$ cat config.mk
export PLATFORM = ihp-sg13g2
export DESIGN_NAME = alu_sequencer_flat
export DESIGN_NICKNAME = d
export VERILOG_FILES = /design/src/rtl/alu_sequencer_if.sv /design/src/rtl/alu_sequencer.sv /design/src/flat_wrapper.sv
export SDC_FILE = /design/constraint.sdc
export NUM_CORES = 1
export LEC_CHECK = 0
export BUFFER_PORTS_ARGS = -buffer_cell sg13g2_buf_2
export CAP_MARGIN = 20
export CORE_ASPECT_RATIO = 1.1
export CORE_UTILIZATION = 45
export DETAILED_ROUTE_END_ITERATION = 10
export PLACE_DENSITY = 0.77
export SLEW_MARGIN = 20
export SYNTH_ARGS = -nofsm -noshare
export SYNTH_HDL_FRONTEND = slang
export SYNTH_SLANG_ARGS = --single-unit
$ cat constraint.sdc
create_clock -name clk -period 2.4 [get_ports clk]
set_clock_uncertainty 0.1 [all_clocks]
set_input_delay 0.36 -clock clk [delete_from_list [all_inputs] [get_ports clk]]
set_output_delay 0.36 -clock clk [all_outputs]
set_load 0.005 [all_outputs]
$ cat src/rtl/alu_sequencer_if.sv
// Command/response bundle for alu_sequencer: request fields from the master,
// status and results back from the sequencer.
interface alu_sequencer_if;
    logic        start;
    logic [2:0]  op;
    logic [15:0] a;
    logic [15:0] b;
    logic        busy;
    logic        done;
    logic [15:0] result;
    logic [15:0] result_hi;
    logic [3:0]  sreg;
    logic        err;

    modport master (
        output start, op, a, b,
        input  busy, done, result, result_hi, sreg, err
    );

    modport slave (
        input  start, op, a, b,
        output busy, done, result, result_hi, sreg, err
    );
endinterface

$ cat src/rtl/alu_sequencer.sv
// 16-bit multi-cycle ALU sequencer with a shared combinational ALU.
// Define ALU_SEQ_MUL_EN to build in the shift-add unsigned multiplier (op 111).
module alu_16bit (
    input  logic [15:0] a,
    input  logic [15:0] b,
    input  logic [2:0]  alu_op,
    output logic [15:0] y,
    output logic        carry,
    output logic        ovf
);
    logic [16:0] sum;
    logic [16:0] diff;

    always_comb begin
        sum   = {1'b0, a} + {1'b0, b};
        diff  = {1'b0, a} + {1'b0, ~b} + 17'd1;
        y     = '0;
        carry = 1'b0;
        ovf   = 1'b0;
        case (alu_op)
            3'b000: y = a & b;
            3'b001: y = a | b;
            3'b010: begin
                y     = sum[15:0];
                carry = sum[16];
                ovf   = (a[15] == b[15]) && (sum[15] != a[15]);
            end
            3'b110: begin
                y     = diff[15:0];
                carry = diff[16];
                ovf   = (a[15] != b[15]) && (diff[15] != a[15]);
            end
            default: ;
        endcase
    end
endmodule

module alu_sequencer (
    input logic            clk,
    input logic            rst_n,
    alu_sequencer_if.slave bus
);
    localparam logic [1:0] StIdle = 2'd0;
    localparam logic [1:0] StExec = 2'd1;
`ifdef ALU_SEQ_MUL_EN
    localparam logic [1:0] StMul  = 2'd2;
`endif
    localparam logic [1:0] StDone = 2'd3;

    logic [1:0]  state_q, state_d;
    logic        busy_q, busy_d;
    logic        done_q, done_d;
    logic        err_q, err_d;
    logic [15:0] result_q, result_d;
    logic [3:0]  sreg_q, sreg_d;
    logic [15:0] a_q, a_d;
    logic [15:0] b_q, b_d;
    logic [2:0]  op_q, op_d;
    logic [15:0] alu_a, alu_b, alu_y;
    logic [2:0]  alu_op;
    logic        alu_c, alu_v;
    logic        legal;
`ifdef ALU_SEQ_MUL_EN
    logic [15:0] result_hi_q, result_hi_d;
    logic [15:0] p_hi_q, p_hi_d;
    logic [15:0] p_lo_q, p_lo_d;
    logic [4:0]  cnt_q, cnt_d;
    logic [15:0] mul_sum, mul_hi_n, mul_lo_n;
    logic        mul_c;
`endif

    alu_16bit u_alu (
        .a      (alu_a),
        .b      (alu_b),
        .alu_op (alu_op),
        .y      (alu_y),
        .carry  (alu_c),
        .ovf    (alu_v)
    );

    // Multiply iterations borrow the ALU as an adder on the upper partial word.
    always_comb begin
        alu_a  = a_q;
        alu_b  = b_q;
        alu_op = op_q;
`ifdef ALU_SEQ_MUL_EN
        if (state_q == StMul) begin
            alu_a  = p_hi_q;
            alu_b  = a_q;
            alu_op = 3'b010;
        end
`endif
    end

    assign legal = (op_q == 3'b000) || (op_q == 3'b001) || (op_q == 3'b010) ||
                   (op_q == 3'b110);

    always_comb begin
        state_d  = state_q;
        busy_d   = busy_q;
        done_d   = done_q;
        err_d    = err_q;
        result_d = result_q;
        sreg_d   = sreg_q;
        a_d      = a_q;
        b_d      = b_q;
        op_d     = op_q;
`ifdef ALU_SEQ_MUL_EN
        result_hi_d = result_hi_q;
        p_hi_d      = p_hi_q;
        p_lo_d      = p_lo_q;
        cnt_d       = cnt_q;
        mul_c       = p_lo_q[0] & alu_c;
        mul_sum     = p_lo_q[0] ? alu_y : p_hi_q;
        mul_hi_n    = {mul_c, mul_sum[15:1]};
        mul_lo_n    = {mul_sum[0], p_lo_q[15:1]};
`endif
        case (state_q)
            StIdle: begin
                if (bus.start) begin
                    a_d     = bus.a;
                    b_d     = bus.b;
                    op_d    = bus.op;
                    busy_d  = 1'b1;
                    state_d = StExec;
`ifdef ALU_SEQ_MUL_EN
                    if (bus.op == 3'b111) begin
                        state_d = StMul;
                        cnt_d   = '0;
                        p_hi_d  = '0;
                        p_lo_d  = bus.b;
                    end
`endif
                end
            end
            StExec: begin
                state_d = StDone;
                done_d  = 1'b1;
`ifdef ALU_SEQ_MUL_EN
                result_hi_d = '0;
`endif
                if (legal) begin
                    result_d = alu_y;
                    err_d    = 1'b0;
                    sreg_d   = {alu_v, alu_c, alu_y[15], alu_y == 16'h0000};
                end else begin
                    result_d = '0;
                    err_d    = 1'b1;
                end
            end
`ifdef ALU_SEQ_MUL_EN
            StMul: begin
                p_hi_d = mul_hi_n;
                p_lo_d = mul_lo_n;
                cnt_d  = cnt_q + 5'd1;
                if (cnt_q == 5'd15) begin
                    state_d     = StDone;
                    done_d      = 1'b1;
                    err_d       = 1'b0;
                    result_d    = mul_lo_n;
                    result_hi_d = mul_hi_n;
                    sreg_d      = {mul_hi_n != 16'h0000, 1'b0, mul_hi_n[15],
                                   {mul_hi_n, mul_lo_n} == 32'h0};
                end
            end
`endif
            StDone: begin
                state_d = StIdle;
                done_d  = 1'b0;
                busy_d  = 1'b0;
            end
            default: state_d = StIdle;
        endcase
    end

    always_ff @(posedge clk) begin
        if (!rst_n) begin
            state_q  <= StIdle;
            busy_q   <= 1'b0;
            done_q   <= 1'b0;
            err_q    <= 1'b0;
            result_q <= '0;
            sreg_q   <= '0;
            a_q      <= '0;
            b_q      <= '0;
            op_q     <= '0;
`ifdef ALU_SEQ_MUL_EN
            result_hi_q <= '0;
            p_hi_q      <= '0;
            p_lo_q      <= '0;
            cnt_q       <= '0;
`endif
        end else begin
            state_q  <= state_d;
            busy_q   <= busy_d;
            done_q   <= done_d;
            err_q    <= err_d;
            result_q <= result_d;
            sreg_q   <= sreg_d;
            a_q      <= a_d;
            b_q      <= b_d;
            op_q     <= op_d;
`ifdef ALU_SEQ_MUL_EN
            result_hi_q <= result_hi_d;
            p_hi_q      <= p_hi_d;
            p_lo_q      <= p_lo_d;
            cnt_q       <= cnt_d;
`endif
        end
    end

    assign bus.busy   = busy_q;
    assign bus.done   = done_q;
    assign bus.err    = err_q;
    assign bus.result = result_q;
    assign bus.sreg   = sreg_q;
`ifdef ALU_SEQ_MUL_EN
    assign bus.result_hi = result_hi_q;
`else
    assign bus.result_hi = 16'h0000;
`endif
endmodule

$ cat src/flat_wrapper.sv
// flat-port wrapper written by rule: the top's interface ports become plain ports
module alu_sequencer_flat 
  (clk, rst_n, bus_start, bus_op, bus_a, bus_b, bus_busy, bus_done, bus_result, bus_result_hi, bus_sreg, bus_err);
  alu_sequencer_if bus_i ();
  input logic clk;
  input logic rst_n;
  input wire logic [$bits(bus_i.start)-1:0] bus_start;
  input wire logic [$bits(bus_i.op)-1:0] bus_op;
  input wire logic [$bits(bus_i.a)-1:0] bus_a;
  input wire logic [$bits(bus_i.b)-1:0] bus_b;
  output wire logic [$bits(bus_i.busy)-1:0] bus_busy;
  output wire logic [$bits(bus_i.done)-1:0] bus_done;
  output wire logic [$bits(bus_i.result)-1:0] bus_result;
  output wire logic [$bits(bus_i.result_hi)-1:0] bus_result_hi;
  output wire logic [$bits(bus_i.sreg)-1:0] bus_sreg;
  output wire logic [$bits(bus_i.err)-1:0] bus_err;
  assign bus_i.start = bus_start;
  assign bus_i.op = bus_op;
  assign bus_i.a = bus_a;
  assign bus_i.b = bus_b;
  assign bus_busy = bus_i.busy;
  assign bus_done = bus_i.done;
  assign bus_result = bus_i.result;
  assign bus_result_hi = bus_i.result_hi;
  assign bus_sreg = bus_i.sreg;
  assign bus_err = bus_i.err;
  alu_sequencer u_core (.clk(clk), .rst_n(rst_n), .bus(bus_i));
endmodule
=== Yosys cells after proc, flatten, opt, wreduce, memory -nomap -nowiden ===
Cells that the tools add are included.

* Flip-flop bits (word level): 60
* Bits of input ports: 38
* Output and inout bits: 39
* Logic and storage cells: 48

* $add $sub $neg: 3
* Equality and inequality tests: 10
* Multiplexer cells: 10
* Bitwise gates (word level): 3
* Reductions and logical operators: 13

{| class="wikitable"
|+ Operators with widths
! operator !! number
|-
| case mux 16 bit (4 select lines) || 1
|-
| adder 16 x 16 -> 17 bit || 2
|-
| adder 17 x 1 -> 17 bit (second input constant) || 1
|-
| AND 16 bit || 1
|-
| zero test 16 bit || 1
|-
| 2-to-1 mux 16 bit || 1
|-
| NOT 16 bit || 1
|-
| bitwise OR 16 bit || 1
|-
| case mux 1 bit (2 select lines) || 4
|-
| AND reduction 2 bit || 3
|-
| case mux 2 bit (2 select lines) || 1
|-
| nonzero test 2 bit || 2
|-
| == test 3 x 1 -> 1 bit (second input constant) || 1
|-
| == test 3 x 2 -> 1 bit (second input constant) || 1
|-
| == test 3 bit (second input constant) || 1
|-
| zero test 3 bit || 1
|-
| logical OR 1 bit || 3
|-
| != test 1 bit || 3
|-
| == test 2 x 1 -> 1 bit (second input constant) || 1
|-
| == test 2 bit (second input constant) || 1
|-
| logical AND 1 bit || 2
|-
| zero test 2 bit || 1
|-
| 2-to-1 mux 1 bit || 2
|-
| 2-to-1 mux 2 bit || 1
|-
| other kinds (2) || 2
|}

=== Longest topological paths before layout ===
Gate-level depths: netlist of the first run.

* Depth after elaboration: 6
* Mapped depth: 14
* Mapped depth without buffers: 11

=== Modules after synthesis ===
From an unflattened synthesis of the first run, not the netlist that was laid out.

* Cell total of the unflattened synthesis: 684
* Area total of the unflattened synthesis: 9024.3 um^2

{| class="wikitable"
|+ By module, submodules not included
! module !! times used !! cells each !! area each (um^2) !! seq. area each (um^2)
|-
| alu_sequencer || 1 || 295 || 5158.3 || 2939.3
|-
| alu_16bit || 1 || 389 || 3866.0 || 0.0
|}

=== Least setup slack after synthesis of the first run ===
OpenSTA, ideal clock, no wires.

* Path type: register -> register
* From: reg u_core.b_q[1] (netlist: u_core.alu_b[1])
* To: reg u_core.sreg_q[0] (netlist: u_core.bus.sreg[0])
* Setup time: 129 ps
* Arrival: 1988 ps
* Data required time: 2171 ps
* Setup slack: 183 ps
* Cell stages (with the launch flop): 14
* Path buffers: 2
* Period minus slack after synthesis: 2217 ps
* Cells stage by stage: dfrbpq_1 > buf_16 > nand2b_2 > a21o_2 > o21ai_1 > a221oi_1 > a221oi_1 > buf_4 > mux2_2 > a221oi_1 > nand4_1 > nor4_1 > nand4_1 > o21ai_1

* Word-level cells in the longest chain between the ends: 5
* Elaborated cells between the ends (all ways): 8
* Classes of those cells: add/sub (3); mux (1); bitwise (3); reduce/logical (1)

{| class="wikitable"
|+ RTL lines
! item !! line !! source
|-
| from (decl) || alu_sequencer.sv:57 || <nowiki>logic [15:0] b_q, b_d;</nowiki>
|-
| from (signal assigned) || alu_sequencer.sv:185 || <nowiki>b_q <= '0;</nowiki>
|-
| from (signal assigned) || alu_sequencer.sv:201 || <nowiki>b_q <= b_d;</nowiki>
|-
| NOT 16 bit || alu_sequencer.sv:16 || <nowiki>diff = {1'b0, a} + {1'b0, ~b} + 17'd1;</nowiki>
|-
| adder 16 x 16 -> 17 bit || alu_sequencer.sv:16 ||
|-
| adder 17 x 1 -> 17 bit || alu_sequencer.sv:16 ||
|-
| case mux 16 bit (4 select lines) (*) || alu_sequencer.sv:20 || <nowiki>case (alu_op)</nowiki>
|-
| zero test 16 bit (*) || alu_sequencer.sv:145 || <nowiki>sreg_d = {alu_v, alu_c, alu_y[15], alu_y == 16'h0000};</nowiki>
|-
| to (signal assigned) || alu_sequencer.sv:199 || <nowiki>sreg_q <= sreg_d;</nowiki>
|-
| to (decl) || alu_sequencer.sv:55 || <nowiki>logic [3:0] sreg_q, sreg_d;</nowiki>
|}

Every way passes the cells marked *; elsewhere a longest branch is shown, timed or not.
A chain may end at the register's enable or synchronous reset.

=== Final worst setup path of the first run ===
Same ends and word-level chain as after synthesis.

==> out/metrics.yaml, run 1 <==
status:
  status: "complete, but fails checks"
  violations: "max-fanout violations"
global_route:
  grt_usage: 0.08332
  grt-ovfl-total: 0
  grt_pass1_vias: 5398
  antenna_found_initial: 0
  grt_pass1_wl_um: 32310
  grt_max_degree: 17
clock_tree:
  cts_tree: "done"
  cts_made_buffers: 17
  cts.reportedPaths.clkPinSlew_ns: 0.03
  holdBufCountCts: 0
  cts.path.max_buffers: 2
  cts.sinks: 60
  cts-root-buf: "buf_8"
  clkLatencyLatePin_ns: 0.30
  htree_levels: 4
worst_setup_path:
  path_class: "flop to flop"
  critical_path.startpoint: "u_core.alu_b[1]$_SDFFE_PN0P_"
  path_max_fanout: 4
  r2r-start: "u_core.alu_b[1]$_SDFFE_PN0P_"
  cp_data_arrival_time_ns: 2.38
  end_kind: "flop"
  critical_path.startpoint_type: "flop"
  cp.required_ns: 2.47
place:
  place.gp.congestion: 0.4940
  placed_cell_area_mm2: 0.01040
  dp_slack_ns: -0.02191
  hpwl_um: 15930
  io_buffer_count: 60
sta:
  setup_viol_count_final: 0
  fin_crit_sh: 0.9639
  rsz0062_at_grt: "true"
  period_minus_slack_ns: 2.313
  whs_ns: 0.1295
  finalMaxSlewViolations: 0
  drv_fanout: 1
  clock.fmax_ghz: 0.4323
  worstMarginPinSlew_ns: 0.3557
  maxSlewHeadroom: 0.8581
  worst_slack_ns: 0.08671
  hold_viol: 0
cells_and_area:
  drive_gt1_frac: 0.1204
  fin_nets: 958
  register_area_mm2: 0.002941
  design_area_mm2: 0.01134
  diodes: 0
  fin_util: 0.5389
  areaGrowthSynthToFinish_pct: 17.43
  num-fill-cells: 1273
  multi_input_area_mm2: 0.005657
floorplanning:
  tap_cells: 0
  core-area_mm2: 0.02105
  fp.dieW_um: 174.7
  rows: 40
  dieArea_mm2: 0.03295
  die_h_um: 188.7
  io-pin-count: 77
  start_util: 0.4589
run:
  drv_cap: 0
pwr:
  power_frac_seq: 0.432
  power.leakage_nw: 654.8
  p_per_area_mw_per_mm2: 300.0
  internal_power_mw: 2.664
  power.total_mw: 3.402
  p_sw_uw: 737.3
  peakVddDrop_uv: 7388
  combPwrFrac: 0.157
  sw_frac_of_total: 0.2167
  pwr-share-clk: 0.411
worst_hold_path:
  hp-class: "input port to flop"
  hold_path_startpoint: "bus_a[8]"
drt:
  drtIter0Drc: 334
  drc: 0
  viasPerCell: 5.909
  firstDrtPassIters: 5
  postRouteAntennaNets: 0
  wl_per_cell_um: 21.99
  vias: 5448
  wl_um: 20270
logic_synthesis:
  ys_types: 41
  syn_avg_cell_area_um2: 12.72
  synth.cell_area_mm2: 0.009658
  synthCells: 759
  yosys_register_bits: 60
  ys_seq_area_frac: 0.3044
  synth_warnings: 1
repair_timing:
item | CTS | global route
endpoints found under the setup margin | 2 | 6
setup buffers | 2 | 12
cloned | 0 | 0
pin swaps | 1 | 19
resized for setup | 0 | 12
area by class of cell:
| class | count | area share |
|---|---|---|
| Inverter | 28 | 0.01360 |
| Clock inverter | 4 | 0.001920 |
| Multi-Input combinational cell | 583 | 0.4988 |
| Timing Repair Buffer | 154 | 0.1117 |
| Sequential cell | 60 | 0.2593 |
| Tie cell | 76 | 0.04863 |
| Clock buffer | 17 | 0.06607 |
critical path, cell delays in order, from the launching register on:
cell,delay [ns]
dfrbpq_2,0.19
nand2b_2,0.11
a21o_2,0.15
o21ai_1,0.18
a221oi_1,0.12
a221oi_1,0.18
buf_2,0.14
mux2_2,0.18
a221oi_1,0.22
nand4_1,0.23
nor4_2,0.15
nand4_1,0.14
o21ai_1,0.10
Yosys cell counts (all sizes together):
cell,instances,share of area
and4,5,0.0075
nor4,3,0.0034
o21ai,62,0.058
xnor2,11,0.017
dfrbpq,60,0.30
nor2,78,0.060
nor2b,17,0.016
and3,7,0.0092
a21oi,90,0.086
nand3b,7,0.0092
xor2,6,0.0090
and2,23,0.022
or3,4,0.0053
a22oi,9,0.010
a221oi,23,0.035
nand2b,53,0.051
inv,28,0.016
buf,86,0.096
nand4,14,0.016
or2,10,0.0096
tiehi,1,0.00075
nand2,92,0.070
nand3,17,0.016
nor3,17,0.017
a21o,13,0.017
or4,6,0.0090
mux2,16,0.031
tielo,1,0.00075
cells in the final DEF, fill, tap and decap left out, types with 4 or more instances in the layout:
cell	netlist	layout
dfrbpq_1	60	59
a21o_1	12	11
nor2_1	75	75
or3_1	4	4
nand3b_1	7	7
buf_2	3	69
and2_1	23	23
inv_1	27	31
a221oi_1	23	23
nor3_1	16	15
o21ai_1	62	62
or2_1	9	9
a22oi_1	9	9
a21oi_2	3	5
nand3_1	17	17
and4_1	5	5
a21oi_1	87	85
buf_1	63	83
xnor2_1	11	11
nand4_1	14	14
tiehi	1	60
xor2_1	6	6
buf_16	1	16
nand2_1	91	91
tielo	1	16
mux2_1	13	13
nor2b_1	17	17
and3_1	7	7
or4_1	6	6
nand2b_1	50	50
worst paths after layout:
path / end / slack [ns] / depth (start not counted)
max reg2reg: u_core.bus.sreg[0]$_SDFFE_PN0P_ / 0.09 / 12
min reg2reg: u_core.state_q[0]$_SDFFE_PN0P_ / 0.16 / 1
min: u_core.a_q[8]$_SDFFE_PN0P_ / 0.13 / 3
max: u_core.bus.sreg[0]$_SDFFE_PN0P_ / 0.09 / 12
per-stage QoR:
step | TNS [ns] | cells
final | 0 | 922
after global routing | -0.06779 | 922
after detailed placement | -0.04113 | 887
after floorplan | 0 | 833
after global placement | 0 | 887
after CTS | 0 | 910
kinds of logic (layout without fill, tap and decap cells):
kind of cell,count (synthesis),count (layout),share of synthesized area
and+or+nand+nor,353,353,0.3199
buffers and inverters,114,203,0.1116
xor gates and xnor gates,17,17,0.02555
muxes,16,16,0.03062
DFF,60,60,0.3044
other,2,76,0.001503
AOI/OAI and AO/OA,197,197,0.2064
sequential cells by signal, indices dropped and copies added (netlist names):
| register | cells |
|---|---|
| u_core.bus.busy | 1 |
| u_core.bus.done | 1 |
| u_core.a_q | 16 |
| u_core.alu_op | 3 |
| u_core.bus.sreg | 4 |
| u_core.state_q | 2 |
| u_core.bus.err | 1 |
| u_core.alu_b | 16 |
| u_core.bus.result | 16 |
power groups by stage:
stage / registers, mW / clock network, mW / logic [mW]
after floorplan: 1.46 / 0 / 0.422
after global placement: 1.48 / 0 / 0.487
after detailed placement: 1.48 / 0 / 0.495
after CTS: 1.47 / 1.42 / 0.502
after global routing: 1.48 / 1.47 / 0.590
final: 1.47 / 1.40 / 0.534
metal layers:
layer   global-route usage  vias up  wire [µm]
Metal1                   -     2867          -
Metal2              0.2019     2407       9998
Metal3              0.1381      172       9488
Metal4                   0        2        774
Metal5                   0        -         11
(Power assumes the default switching activity.)
==> run 2, diff against run 1 <==
--- a/config.mk
+++ b/config.mk
@@ -10,8 +10,9 @@
 export CORE_ASPECT_RATIO = 1.1
 export CORE_UTILIZATION = 45
 export DETAILED_ROUTE_END_ITERATION = 10
-export PLACE_DENSITY = 0.77
+export PLACE_DENSITY = 0.78
 export SLEW_MARGIN = 20
 export SYNTH_ARGS = -nofsm -noshare
 export SYNTH_HDL_FRONTEND = slang
+export SYNTH_HIERARCHICAL = 1
 export SYNTH_SLANG_ARGS = --single-unit
==> run 2 against run 1 <==
  * The run ends with max-fanout violations, negative setup slack unresolved
  * Register-to-register slack lost 0.17 ns
  * Critical path depth grew 3
  * Area after synthesis shrank 6.6%
  * Worst setup slack lost 0.17 ns
  * Critical endpoint is now u_core/bus.sreg[0]$_SDFFE_PN0P_
  * Count of clock-buffer cells in the layout grew 11
  * Sequential cell count is the same
  * Sequential power is essentially flat
  * First-iteration DRC count shrank 6.6%
  * Non-clock buffer count grew 5
  * Power grew 1.7%
  * Synthesized cell count shrank 9.9%
  * Clock power grew 6%
==> out/metrics.yaml, run 2 <==
status:
  status: "complete, but fails checks"
  violations: "max-fanout violations, negative setup slack"
worst_hold_path:
  hp-class: "input port to flop"
  hold_path_startpoint: "bus_b[5]"
drt:
  vias: 5195  # -4.6%
  wl_metal4_um: 836  # +8.0%
  wl_per_cell_um: 22.85  # +3.9%
  firstDrtPassIters: 4  # -1
  drc: 0  # unchanged
  wirelength_metal2_um: 9885  # -1.1%
  drtIter0Drc: 312  # -6.6%
  route.metal3.wl_um: 9243  # -2.6%
  postRouteAntennaNets: 0  # unchanged
  viasPerCell: 5.944  # +0.59%
  wl_um: 19970  # -1.5%
sta:
  rsz0062_at_grt: "true"
  period_minus_slack_ns: 2.486  # +0.1730 ns
  fin_crit_sh: 1.036  # +0.07207
  hold_viol: 0  # unchanged
  worst_slack_ns: -0.08626  # -0.1730 ns
  setup_viol_count_final: 3  # +3
  clock.fmax_ghz: 0.4022  # -7.0%
  whs_ns: 0.1428  # +0.01333 ns
  drv_fanout: 1  # unchanged
  worstMarginPinSlew_ns: 0.4071  # +0.05137 ns
  finalMaxSlewViolations: 0  # unchanged
  maxSlewHeadroom: 0.8376  # -0.02049
clock_tree:
  cts_tree: "done"
  cts_made_buffers: 17  # unchanged
  htree_levels: 4  # unchanged
  holdBufCountCts: 0  # unchanged
  clkLatencyLatePin_ns: 0.29  # about the same
  cts.path.max_buffers: 2  # unchanged
  cts.reportedPaths.clkPinSlew_ns: 0.03  # about the same
  cts-root-buf: "buf_8"
  cts.sinks: 60  # unchanged
cells_and_area:
  final_common_cell: "buf_1"
  multi_input_area_mm2: 0.005109  # -9.7%
  fin_util: 0.5680  # +0.02907
  drive_gt1_frac: 0.1339  # +0.01348
  diodes: 0  # unchanged
  layout_common_cells: "buf_1 (98), o21ai_1 (91), a21oi_1 (86)"
  fin_nets: 899  # -6.2%
  register_area_mm2: 0.002950  # +0.31%
  num-fill-cells: 1129  # -11%
  areaGrowthSynthToFinish_pct: 21.49
run:
  drv_cap: 0  # unchanged
global_route:
  antenna_found_initial: 0  # unchanged
  grt_max_degree: 17  # unchanged
  grt_pass1_vias: 5201  # -3.6%
  grt_usage: 0.08702  # +0.003698
  grt-ovfl-total: 0  # unchanged
  grt_pass1_wl_um: 31560  # -2.3%
pwr:
  internal_power_mw: 2.689  # +0.92%
  power.total_mw: 3.462  # +1.7%
  power.leakage_nw: 571.7  # -13%
  p_sw_uw: 772.1  # +4.7%
  peakVddDrop_uv: 20310  # +170%
  combPwrFrac: 0.152  # -0.005
  power_frac_seq: 0.420  # -0.012
  pwr-share-clk: 0.427  # +0.016
  sw_frac_of_total: 0.2230  # +0.006344
  p_per_area_mw_per_mm2: 315.7  # +5.2%
worst_setup_path:
  cp_data_arrival_time_ns: 2.55  # +0.17 ns
  critical_path.startpoint: "u_core/alu_b[0]$_SDFFE_PN0P_"
  r2r-start: "u_core/alu_b[0]$_SDFFE_PN0P_"
  path_buf_inv: 1  # unchanged
  path_class: "flop to flop"
  cp.required_ns: 2.47  # about the same
  path_max_fanout: 4  # unchanged
  critical_path.startpoint_type: "flop"
  slowest_stage: "a221oi_1"
  critPathMaxStageDelay_ns: 0.22  # about the same
  path_delay_family: "simple AND/OR/NAND/NOR gates"
  end_kind: "flop"
  critical_path.cell_chain: "nor2b_2 > o21ai_1 > a22oi_1 > a21oi_1 > or4_1 > a221oi_1 > buf_2 > o21ai_1 > and3_1 > a221oi_1 > or3_1 > nand4_1 > or4_1 > or4_1 > o21ai_1"
floorplanning:
  tap_cells: 0  # unchanged
  fp.dieW_um: 170.0  # -2.7%
  io-pin-count: 77  # unchanged
  die_h_um: 183.5  # -2.7%
  rows: 38  # -5.0%
  start_util: 0.4675  # +0.008602
  dieArea_mm2: 0.03120  # -5.3%
  core-area_mm2: 0.01931  # -8.3%
logic_synthesis:
  synth_warnings: 5  # +4
  synth-main-ff-cell: "dfrbpq_1"
  yosys-mux-area-fraction: 0.008243  # -0.02238
  ys_types: 40  # -2.4%
  synthCells: 684  # -9.9%
  synthXorXnorAreaFrac: 0.05630  # +0.03075
  synth_comb_area_leader: "simple AND/OR/NAND/NOR gates"
  yosys_register_bits: 60  # unchanged
  synth-simple-area-share: 0.2674  # -0.05254
  synth.cell_area_mm2: 0.009025  # -6.6%
  syn_avg_cell_area_um2: 13.19  # +3.7%
  synth_area_leader_cell: "dfrbpq_1"
  yosysTopAreaCellShare: 0.3257  # +0.02136
  yosys-top-cells-area: "dfrbpq_1 (33%), a21oi_1 (9.1%), o21ai_1 (9.1%)"
  ys_seq_area_frac: 0.3257  # +0.02136
  synth-compound-area-share: 0.2257  # +0.01929
  synth_common_cells: "a21oi_1 (91), o21ai_1 (91), nand2_1 (67)"
place:
  io_buffer_count: 60  # unchanged
  place.gp.congestion: 0.5078  # +2.8%
  dp_slack_ns: -0.1165  # -0.09464 ns
  hpwl_um: 15350  # -3.6%
-- run 2: cell count changes after synthesis, sizes merged, moves of 7 or more --
| cell | change |
|---|---|
| mux2 | -12 |
| buf | -11 |
| xnor2 | +11 |
| nand3 | +29 |
| nand2b | -43 |
| and2 | -9 |
| nand3b | +13 |
| o21ai | +29 |
| nand2 | -24 |
| xor2 | +7 |
| nor2 | -34 |
| nand4 | -7 |
| a221oi | -14 |
-- run 2: tightest hold or removal path: stages --
cell and delay [ns]:
buf_2 0.06, nand3_1 0.04, a21oi_1 0.05
-- run 2: repair_timing --
| action | in CTS | in global routing |
|---|---|---|
| gates resized for setup | 6 | 20 |
| pin swaps | 7 | 14 |
| endpoints found under the hold margin | 0 | 0 |
| setup buffers | 6 | 8 |
| endpoints found under the setup margin | 3 | 8 |
-- run 2: worst paths after layout --
check / endpoint / slack [ns] / depth (start not counted)
setup reg to reg: u_core/bus.sreg[0]$_SDFFE_PN0P_ / -0.09 / 15
hold / removal: u_core/alu_b[5]$_SDFFE_PN0P_ / 0.14 / 3
hold reg to reg: u_core/bus.result[13]$_SDFFE_PN0P_ / 0.20 / 2
setup / recovery: u_core/bus.sreg[0]$_SDFFE_PN0P_ / -0.09 / 15
-- run 2: layout make-up --
cell class                      instances  area share
Clock buffer                           28     0.07562
Clock inverter                          4    0.001986
Inverter                               25     0.01589
Multi-Input combinational cell        522      0.4660
Sequential cell                        60      0.2691
Tie cell                               76     0.05031
Timing Repair Buffer                  159      0.1211
-- run 2: layer usage --
| layer | GRT usage | share of wire |
|---|---|---|
| Metal2 | 0.2070 | 0.49 |
| Metal3 | 0.1462 | 0.46 |
| Metal5 | 0 | 0.00040 |
| Metal4 | 0.0005778 | 0.042 |
-- run 2: cells by family after synthesis --
logic type	Yosys count
muxes	4
xor gates and xnor gates	35
DFF	60
AOI/OAI and AO/OA	213
other	2
buffers and inverters	100
and+or+nand+nor	270
-- run 2: power by group through the flow --
stage | Combinational (mW) | Clock, mW | Sequential, mW
after CTS | 0.493 | 1.50 | 1.45
after detailed placement | 0.479 | 0 | 1.46
after floorplan | 0.397 | 0 | 1.45
after global placement | 0.473 | 0 | 1.46
final | 0.528 | 1.48 | 1.46
after global routing | 0.583 | 1.55 | 1.46
-- run 2: through the flow --
step / TNS (ns) / instances / area (µm²)
6_report: -0.1516 / 874 / 10960
3_5_place_dp: -0.2449 / 829 / 9883
5_1_grt: -0.7119 / 874 / 10960
4_1_cts: -0.04296 / 867 / 10810
3_3_place_gp: -0.06276 / 829 / 9883
2_1_floorplan: -0.01479 / 758 / 9564
